**src/rtl/spi_debounce.sv**
```systemverilog
// Level debouncer: the output flips only once the older DEB_LEN-1 pipe taps all agree.
// Both the pipe and the output start at INIT so no spurious edge follows reset.
module spi_debounce #(
  parameter int unsigned DEB_LEN = 10,
  parameter logic        INIT    = 1'b0
) (
  input  logic clk,
  input  logic rst,
  input  logic din,
  output logic dout
);

  logic [DEB_LEN-1:0] pipe_q;

  always_ff @(posedge clk or posedge rst) begin
    if (rst) begin
      pipe_q <= {DEB_LEN{INIT}};
      dout   <= INIT;
    end else begin
      pipe_q <= {pipe_q[DEB_LEN-2:0], din};
      if (&pipe_q[DEB_LEN-1:1]) begin
        dout <= 1'b1;
      end else if (~|pipe_q[DEB_LEN-1:1]) begin
        dout <= 1'b0;
      end
    end
  end

endmodule

```
**config.mk**
```make
export PLATFORM = ihp-sg13g2
export DESIGN_NAME = spi_debounce
export DESIGN_NICKNAME = d
export VERILOG_FILES = /design/src/rtl/spi_debounce.sv
export SDC_FILE = /design/constraint.sdc
export NUM_CORES = 1
export LEC_CHECK = 0
export BUFFER_PORTS_ARGS = -buffer_cell sg13g2_buf_2
export CAP_MARGIN = 40
export CORE_AREA = 35 35 98 101
export DETAILED_ROUTE_END_ITERATION = 8
export DIE_AREA = 0 0 133 136
export GPL_ROUTABILITY_DRIVEN = 1
export MAX_ROUTING_LAYER = Metal4
export PLACE_DENSITY = 0.32
export SYNTH_ARGS = -nofsm -noshare
export SYNTH_HDL_FRONTEND = slang
export SYNTH_SLANG_ARGS = --single-unit
export TNS_END_PERCENT = 10
```
**constraint.sdc**
```tcl
create_clock -name clk -period 0.9 [get_ports clk]
set_clock_uncertainty 0.15 [all_clocks]
set_input_delay 0.135 -clock clk [delete_from_list [all_inputs] [get_ports clk]]
set_output_delay 0.135 -clock clk [all_outputs]
set_load 0.05 [all_outputs]
```
==> parameters.txt, run 1 <==
Parameter                              Value

Run status
  Status ... finished clean

Floorplanning
  Tap Count ... 0
  # rows ... 16
  Initial cell density of the core ... 0.170
  Die area ... 18100 µm²
  Height of the die ... 136 µm
  Die width ... 133 µm
  Std-Cell Core Area ... 3800 µm²
  Io pins ... 4

Pwr
  Internal Dissipation ... 0.736 mW
  Switching share of power ... 0.135
  Pleak ... 194 nW
  Clock power share ... 0.196
  Total net switching power ... 0.115 mW
  Comb pwr share ... 0.018
  Sequential fraction of design power ... 0.786
  Worst IR drop on VDD ... 3.06 mV
  Total power density per cell area ... 1150 nW/µm²

Routing
  Post-route DRC ... 0
  Number of nets with antenna violations after routing ... 0
  Violation count after the first detailed-route iteration ... 3
  Via density per instance ... 6.03
  1st-pass router iterations ... 3
  Count of vias placed by the detailed router ... 181
  Routed wire length ... 822 µm
  Detail-routed net length per standard cell ... 27.4 µm

Finish
  Register Area ... 541 µm²
  Post-layout utilization of the core ... 0.194
  Top library cells by usage in the layout, fill and taps aside ... 10 x dfrbpq_1, 6 x buf_2, 3 x inv_1
  Nets@finish ... 34
  Non-filler cells in the finished layout ... 30
  Footprint of the multi-input gates ... 96.2 µm²
  Area growth from synthesis to layout ... 14.3%
  Number of inserted diodes ... 0
  Filler cell count ... 270
  Layout cell share with drive strength beyond 1 ... 0.300
  Most common cell after layout, fill and taps aside ... dfrbpq_1

Global routing
  Largest net degree at the start of global routing ... 7
  Overflow after GRT ... 0
  Global-route total usage across every layer ... 0.0106
  Via count of the first global-routing pass ... 202
  Initial antenna violation count ... 0
  Wire length of the first global-routing pass ... 1270 µm

Worst hold path
  Number of instances on the worst hold path ... 0
  Hold Crit Class ... reg -> reg

Worst setup path
  Data arrival at the endpoint of the critical path ... 740 ps
  CP Data Required Time ... 800 ps
  Number of cells traversed by the worst register-to-register path ... 3
  Worst setup slack for register-to-register paths ... 70 ps
  Critical Path Fanout Max ... 3
  Critical Path Sink Type ... flip-flop
  Startpoint class of the critical path ... flip-flop
  Start-to-end type of the worst setup path ... reg -> reg

Clock tree
  Clock tree from TritonCTS ... built
  Latest clock arrival within the worst-skew pair ... 160 ps
  Htree depth ... 1
  CTS clk-pin slew, worst paths ... 60 ps
  Number of clock sinks ... 11
  Count of buffers added by post-CTS timing repair for setup ... 0
  Clk buf depth ... 2
  CTS Root Buffer Type ... buf_2
  Inserted Clock Buffers ... 3

Synth
  Area of the mapped netlist ... 646 µm²
  Synthesized net count ... 23
  Part of the Yosys area used for sequential elements ... 0.834
  Distinct cell type count after synthesis ... 7
  Avg Cell Area, Syn ... 32.3 µm²
  Total of warnings raised by yosys ... 1
  Synth Register Bits ... 11
  Number of standard cells after synthesis ... 20

Placement
  Placement Setup Slack ... 85.7 ps
  Final HPWL DP ... 618 µm
  RePlAce Congestion ... 0.583
  Number of I/O port buffers ... 3
  Inst Count DP ... 25

STA
  Final WS setup ... 66.9 ps
  Final Max Tran Viols ... 0
  Min Clock Period, post-route ... 833 ps
  RSZ-0062 raised after global routing ... false
  Final-layout setup total negative slack ... 0 ps
  Worst slew slack as a fraction of its limit ... 0.936
  Pins over their fanout limit ... 0
  Share of the clock period used by the worst path ... 0.926
  Slew at the pin with the worst max-slew slack ... 161 ps
  Number of failing setup endpoints in the final timing report ... 0
  Maximum clock frequency ... 1.20 GHz
  Final hold viol count ... 0

Job
  Max cap viols ... 0
## final cells by class
class                   count  share of cell area
flip-flops and latches     11               0.732
repair buffers              6              0.0786
inverters                   2              0.0147
multi-input cells           7               0.130
clock buffers               3              0.0369
clock inverters             1             0.00737
## timing repair
action	in CTS	in global routing
endpoints found under the setup margin	0	1
gates resized for setup	0	1
endpoints found under the hold margin	1	0
hold buffers	1	0
## cell usage after synthesis
cell	count	area share
o21ai_1	1	0.014
a21oi_1	1	0.014
inv_1	2	0.017
nor4_2	2	0.067
a21o_1	1	0.020
dfrbpq_1	11	0.83
nand4_1	2	0.034
## through the flow
| step | hold WS [ps] | area (µm²) | total power [mW] |
|---|---|---|---|
| 5_1_grt | 61.1 | 738 | 0.875 |
| 4_1_cts | 54.3 | 737 | 0.856 |
| 2_1_floorplan | 17.2 | 646 | 0.681 |
| 3_3_place_gp | 36.8 | 688 | 0.690 |
| 3_5_place_dp | 37.1 | 688 | 0.690 |
| 6_report | 52.1 | 738 | 0.852 |
## state kept, by name, indices dropped and copies added (netlist names)
register  cells
pipe_q       10
dout          1
## worst paths after layout
check	from	end
max in group asynchronous	rst	pipe_q[7]
min in group asynchronous	rst	pipe_q[8]
min reg2reg	pipe_q[0]	pipe_q[1]
max	pipe_q[7]	dout
min	pipe_q[0]	pipe_q[1]
max reg2reg	pipe_q[7]	dout
## layer usage
layer / vias to the layer above / GRT usage / wire length (µm)
Metal2: 77 / 0.0162 / 399
Metal5: - / - / 0
Metal3: 4 / 0.0145 / 411
Metal1: 100 / - / -
Metal4: 0 / 0 / 11
## worst max-delay path: stages, from the launching register on
cell      delay [ps]
dfrbpq_1         220
nand4_1          130
o21ai_1          110
a21o_1           120
## power by group through the flow
stage | registers, mW | logic, mW | clock network (mW)
2_1_floorplan | 0.674 | 0.00699 | 0
3_3_place_gp | 0.677 | 0.0133 | 0
3_5_place_dp | 0.677 | 0.0133 | 0
4_1_cts | 0.668 | 0.0159 | 0.173
5_1_grt | 0.670 | 0.0171 | 0.188
6_report | 0.669 | 0.0156 | 0.167
## logic make-up after synthesis
logic type	after synthesis	share of synthesized area
buf+inv	2	0.0169
compound gates	3	0.0478
simple gates	4	0.101
flops	11	0.834
Note: power is estimated with default switching activity, not from simulation.
==> run 2: changes to the inputs <==
CELL_PAD_IN_SITES_DETAIL_PLACEMENT = 0   (was not set)
CELL_PAD_IN_SITES_GLOBAL_PLACEMENT = 1   (was not set)
CTS_BUF_LIST = sg13g2_buf_4 sg13g2_buf_8   (was not set)
PLACE_DENSITY = 0.35   (was 0.32)
==> run 2 against run 1 <==
Maximum frequency grew 0.34%. Non-clock buffer count fell by 1. Core utilization grew 0.24 points. Global-route usage up 0.11 points. Wire length up 2.4%. Power rose by 7.3%. Via count fell by 4.4%. Critical path type unchanged. Largest cell class unchanged.
==> parameters.txt, run 2 (synthesized netlist as in run 1, its figures left out) <==
Parameter                              Value

Global routing
  Largest net degree at the start of global routing ... 9 (+2)
  Via count of the first global-routing pass ... 215 (+6.4%)
  Wire length of the first global-routing pass ... 1390 µm (+9.6%)
  Overflow after GRT ... 0 (unchanged)
  Global-route total usage across every layer ... 0.0117 (+0.00108)
  Initial antenna violation count ... 0 (unchanged)

STA
  Share of the clock period used by the worst path ... 0.922 (-0.00318)
  Final hold viol count ... 0 (unchanged)
  RSZ-0062 raised after global routing ... false
  Final Max Tran Viols ... 0 (unchanged)
  Worst slew slack as a fraction of its limit ... 0.953 (+0.0174)
  Slew at the pin with the worst max-slew slack ... 117 ps (-43.7 ps)
  Final-layout setup total negative slack ... 0 ps (unchanged)
  Pins over their fanout limit ... 0 (unchanged)
  Number of failing setup endpoints in the final timing report ... 0 (unchanged)
  Maximum clock frequency ... 1.20 GHz (+0.34%)
  Min Clock Period, post-route ... 830 ps (-2.86 ps)

Finish
  Area growth from synthesis to layout ... 15.7%
  Filler cell count ... 274 (+1.5%)
  Number of flip-flops under the largest register name ... 10 (unchanged)
  Top library cells by usage in the layout, fill and taps aside ... 11 x dfrbpq_1, 4 x buf_2, 3 x inv_1, 3 x buf_4
  Largest regs ... pipe_q (10), dout (1)
  Most common cell after layout, fill and taps aside ... dfrbpq_1
  Nets@finish ... 33 (-2.9%)
  Register bank with the most flops ... pipe_q
  Non-filler cells in the finished layout ... 29 (-3.3%)
  Number of inserted diodes ... 0 (unchanged)
  Layout cell share with drive strength beyond 1 ... 0.310 (+0.0103)

Clock tree
  Htree depth ... 1 (unchanged)
  CTS Root Buffer Type ... buf_4
  Inserted Clock Buffers ... 3 (unchanged)
  Clk buf depth ... 2 (unchanged)
  Latest clock arrival within the worst-skew pair ... 170 ps (about the same)
  Number of clock sinks ... 11 (unchanged)
  CTS clk-pin slew, worst paths ... 40 ps (-20 ps)
  Clock tree from TritonCTS ... built
  Post-cts resize count ... 0 (unchanged)
  Count of buffers added by post-CTS timing repair for setup ... 0 (unchanged)

Placement
  Final HPWL DP ... 633 µm (+2.4%)
  Number of I/O port buffers ... 3 (unchanged)
  Inst Count DP ... 24 (-4.0%)
  RePlAce Congestion ... 0.570 (-2.4%)

Pwr
  Pleak ... 193 nW (-0.22%)
  Worst IR drop on VDD ... 2.76 mV (-10%)
  Total power density per cell area ... 1220 nW/µm² (+6.0%)

Routing
  Via density per instance ... 5.97 (-1.1%)
  Violation count after the first detailed-route iteration ... 0 (-3)
  Count of vias placed by the detailed router ... 173 (-4.4%)
  Post-route DRC ... 0 (unchanged)
  Detail-routed net length per standard cell ... 29.0 µm (+6.0%)
  1st-pass router iterations ... 1 (-2)
  Number of nets with antenna violations after routing ... 0 (unchanged)
  Routed wire length ... 842 µm (+2.4%)

Worst setup path
  Data arrival at the endpoint of the critical path ... 740 ps (about the same)
  CP Data Required Time ... 810 ps (about the same)
  Critical Path Sink Type ... flip-flop
  Start-to-end type of the worst setup path ... reg -> reg
  Crit-path cells ... nand4_1 > o21ai_1 > a21o_1
  Stage delay of the slowest cell on the critical path ... 210 ps (about the same)
  Startpoint class of the critical path ... flip-flop
  CP max stage cell ... dfrbpq_1
  Critical Path Fanout Max ... 3 (unchanged)

Floorplanning
  Std-Cell Core Area ... 3800 µm² (unchanged)
  # rows ... 16 (unchanged)
  Initial cell density of the core ... 0.170 (unchanged)
  Height of the die ... 136 µm (unchanged)
  Io pins ... 4 (unchanged)
  Die width ... 133 µm (unchanged)
  Tap Count ... 0 (unchanged)
  Die area ... 18100 µm² (unchanged)

Job
  Max cap viols ... 0 (unchanged)

Run status
  Status ... finished clean

Worst hold path
  Hold Crit Class ... reg -> reg
-- run 2: cell types whose count changed in the layout (fill, tap and decap cells not counted), sizes merged --
| cell | delta |
|---|---|
| buf | -1 |
-- run 2: worst max-delay path: cells and delay by family, from the launching register on --
family           cells  cell delay, ps
flip-flops           1             210
AND/OR/NAND/NOR      1             130
AO/OA/AOI/OAI        2             230
-- run 2: what timing repair did --
action / in CTS / in global routing
hold buffers: 1 / 0
endpoints found under the hold margin: 1 / 0
setup endpoints to repair: 0 / 0
-- run 2: per-stage QoR --
stage / util / setup slack (ps) / cell area (µm²) / power, mW / hold slack (ps)
final: 0.197 / 69.8 / 748 / 0.914 / 45.5
after global routing: 0.197 / 12.5 / 748 / 0.944 / 58.8
after CTS: 0.197 / 54.2 / 748 / 0.921 / 45.9
after detailed placement: 0.179 / 73.1 / 682 / 0.690 / 34.2
after global placement: 0.179 / 74.5 / 682 / 0.689 / 35.9
after floorplan: - / 104 / 646 / 0.681 / 17.2
-- run 2: path summary, 6_finish.rpt --
kind / endpoint / slack [ps] / cells after the start / from
min in group asynchronous: pipe_q[0] / 70 / 2 / rst
min: pipe_q[1] / 50 / 0 / pipe_q[0]
max in group asynchronous: pipe_q[4] / 330 / 3 / rst
max: dout / 70 / 3 / pipe_q[2]
max reg2reg: dout / 70 / 3 / pipe_q[2]
min reg2reg: pipe_q[1] / 50 / 0 / pipe_q[0]
-- run 2: metal layers --
| layer | track usage | routed length (µm) |
|---|---|---|
| Metal2 | 0.0200 | 458 |
| Metal3 | 0.0143 | 384 |
| Metal4 | 0 | 0 |
| Metal5 | - | 0 |
-- run 2: layout make-up --
type                            count  area [µm²]  share of cell area
Clock inverter                      1        5.44             0.00728
Inverter                            2        10.9              0.0146
Multi-Input combinational cell      7        96.2               0.129
Timing Repair Buffer                5        52.6              0.0704
Clock buffer                        3        43.5              0.0583
Sequential cell                    11         539               0.721
-- run 2: report_power, final --
group / internal [mW] / switching [mW]
Combinational: 0.00757 / 0.00804
Sequential: 0.660 / 0.00977
Clock: 0.126 / 0.102
==> run 3: changes to the inputs <==
BUFFER_PORTS_ARGS = -buffer_cell sg13g2_buf_4   (was -buffer_cell sg13g2_buf_2)
==> run 3 against run 2 <==
Flip-flop and latch count unchanged. Combinational power increased by 15%. Hold slack better by 5.0 ps. Maximum frequency shrank 0.48%. Non-clock buffer count is the same. Worst setup slack worse by 4.0 ps. Critical path type unchanged.
==> parameters.txt, run 3 (synthesized netlist as in run 1, its figures left out) <==
Parameter                              Value

Pwr
  Worst IR drop on VDD ... 6.04 mV (+120%)
  Pleak ... 191 nW (-1.0%)
  Total power density per cell area ... 1200 nW/µm² (-1.6%)

Routing
  Metal2 wire length ... 469 µm (+2.4%)
  Detail-routed net length per standard cell ... 30.7 µm (+5.6%)
  Post-route DRC ... 0 (unchanged)
  Violation count after the first detailed-route iteration ... 1 (+1)
  Via density per instance ... 6.55 (+9.8%)
  1st-pass router iterations ... 4 (+3)
  Sum of Metal3 wire segment lengths after detailed routing ... 415 µm (+8.1%)
  Routed wire length ... 889 µm (+5.6%)
  Number of nets with antenna violations after routing ... 0 (unchanged)
  Highest layer used for signal routing ... Metal4
  Metal4 wire length ... 4 µm (+4 µm)
  Count of vias placed by the detailed router ... 190 (+9.8%)

Global routing
  Via count of the first global-routing pass ... 205 (-4.7%)
  Largest net degree at the start of global routing ... 9 (unchanged)
  Initial antenna violation count ... 0 (unchanged)
  Global-route total usage across every layer ... 0.0117 (unchanged)
  Overflow after GRT ... 0 (unchanged)
  Wire length of the first global-routing pass ... 1420 µm (+2.1%)

STA
  Min Clock Period, post-route ... 834 ps (+4.03 ps)
  Number of failing setup endpoints in the final timing report ... 0 (unchanged)
  Maximum clock frequency ... 1.20 GHz (-0.48%)
  Worst hold slack after final layout ... 50.5 ps (+5.00 ps)
  Final-layout setup total negative slack ... 0 ps (unchanged)
  Share of the clock period used by the worst path ... 0.927 (+0.00447)
  RSZ-0062 raised after global routing ... false
  Final hold viol count ... 0 (unchanged)
  Slew at the pin with the worst max-slew slack ... 121 ps (+3.81 ps)
  Worst slew slack as a fraction of its limit ... 0.952 (-0.00152)
  Final Max Tran Viols ... 0 (unchanged)
  Pins over their fanout limit ... 0 (unchanged)

Finish
  Most common cell after layout, fill and taps aside ... dfrbpq_1
  Layout cell share with drive strength beyond 1 ... 0.310 (unchanged)
  Area growth from synthesis to layout ... 18.3%
  Number of inserted diodes ... 0 (unchanged)
  Register bank with the most flops ... pipe_q
  Number of flip-flops under the largest register name ... 10 (unchanged)
  Top library cells by usage in the layout, fill and taps aside ... 11 x dfrbpq_1, 6 x buf_4, 3 x inv_1, 2 x nand4_1, 2 x nor4_2
  Nets@finish ... 33 (unchanged)
  Largest regs ... pipe_q (10), dout (1)
  Filler cell count ... 278 (+1.5%)
  Final design instance area without fill ... 764 µm² (+2.2%)

Worst setup path
  Crit path to ... dout
  Critical Path Sink Type ... flip-flop
  Data arrival at the endpoint of the critical path ... 740 ps (about the same)
  CP Data Required Time ... 810 ps (about the same)
  Setup crit start ... pipe_q[1]
  Start-to-end type of the worst setup path ... reg -> reg
  Worst flop-to-flop path endpoint ... dout
  FF-to-FF Start ... pipe_q[1]
  Number of cells traversed by the worst register-to-register path ... 3 (unchanged)
  Worst setup slack for register-to-register paths ... 70 ps (about the same)
  Critical Path Fanout Max ... 3 (unchanged)
  Startpoint class of the critical path ... flip-flop

Worst hold path
  Hold Crit Class ... reg -> reg

Floorplanning
  Std-Cell Core Area ... 3800 µm² (unchanged)
  Initial cell density of the core ... 0.170 (unchanged)
  Height of the die ... 136 µm (unchanged)
  Die area ... 18100 µm² (unchanged)
  # rows ... 16 (unchanged)
  Io pins ... 4 (unchanged)
  Die width ... 133 µm (unchanged)
  Tap Count ... 0 (unchanged)

Job
  Max cap viols ... 0 (unchanged)

Clock tree
  Clk buf depth ... 2 (unchanged)
  Post-cts resize count ... 0 (unchanged)
  Clock tree from TritonCTS ... built
  Number of clock sinks ... 11 (unchanged)
  CTS clk-pin slew, worst paths ... 40 ps (about the same)
  Inserted Clock Buffers ... 3 (unchanged)
  Count of buffers added by post-CTS timing repair for setup ... 0 (unchanged)
  Latest clock arrival within the worst-skew pair ... 170 ps (about the same)
  Htree depth ... 1 (unchanged)
  CTS Root Buffer Type ... buf_4

Placement
  RePlAce Congestion ... 0.570 (unchanged)
  Cell area after placement ... 699 µm² (+2.4%)
  Final HPWL DP ... 652 µm (+2.9%)
  Number of I/O port buffers ... 3 (unchanged)

Run status
  Status ... finished clean
==> run 3: changes by cell type in the layout (fill, tap and decap cells not counted) <==
cell,before,now
buf_2,4,1
buf_4,3,6
==> run 3: where the power goes <==
part	switching [mW]	internal, mW
logic	0.00834	0.00951
clock network	0.105	0.126
registers	0.00989	0.660
==> run 3: layout make-up <==
class                           count  area, µm²  area share
Multi-Input combinational cell      7       96.2       0.126
Sequential cell                    11        539       0.705
Inverter                            2       10.9      0.0143
Clock buffer                        3       43.5      0.0570
Clock inverter                      1       5.44     0.00713
Timing Repair Buffer                5       68.9      0.0903
==> run 3: per-layer routing <==
layer | vias up | global-route usage
Metal3 | 2 | 0.0135
Metal1 | 98 | -
Metal5 | - | -
Metal2 | 90 | 0.0210
Metal4 | 0 | 0
==> run 3: stage by stage <==
stage | setup slack, ps | power [mW] | util | cells
6_report | 65.8 | 0.919 | 0.201 | 29
5_1_grt | 5.93 | 0.952 | 0.201 | 29
4_1_cts | 43.4 | 0.928 | 0.201 | 29
3_5_place_dp | 59.1 | 0.692 | 0.184 | 24
3_3_place_gp | 72.6 | 0.691 | 0.184 | 24
2_1_floorplan | 104 | 0.681 | - | 20
==> run 3: timing repair <==
item                                    in CTS  in global routing
endpoints found under the setup margin       0                  1
hold endpoints to repair                     1                  0
hold buffers                                 1                  0
==> run 3: worst min-delay path by stage <==
| stage | start | to | slack [ps] | cells past startpoint |
|---|---|---|---|---|
| 5_1_grt | pipe_q[0] | pipe_q[1] | 60 | 0 |
| 3_5_place_dp | pipe_q[0] | pipe_q[1] | 40 | 0 |
| 6_report | pipe_q[0] | pipe_q[1] | 50 | 0 |
| 3_3_place_gp | pipe_q[0] | pipe_q[1] | 40 | 0 |
| 4_1_cts | pipe_q[0] | pipe_q[1] | 50 | 0 |
| 2_1_floorplan | din | pipe_q[0] | 20 | 0 |
==> run 3: critical path, stage by stage (launching register included) <==
cell and delay (ps):
dfrbpq_1 200, nand4_1 140, o21ai_1 110, a21o_1 120
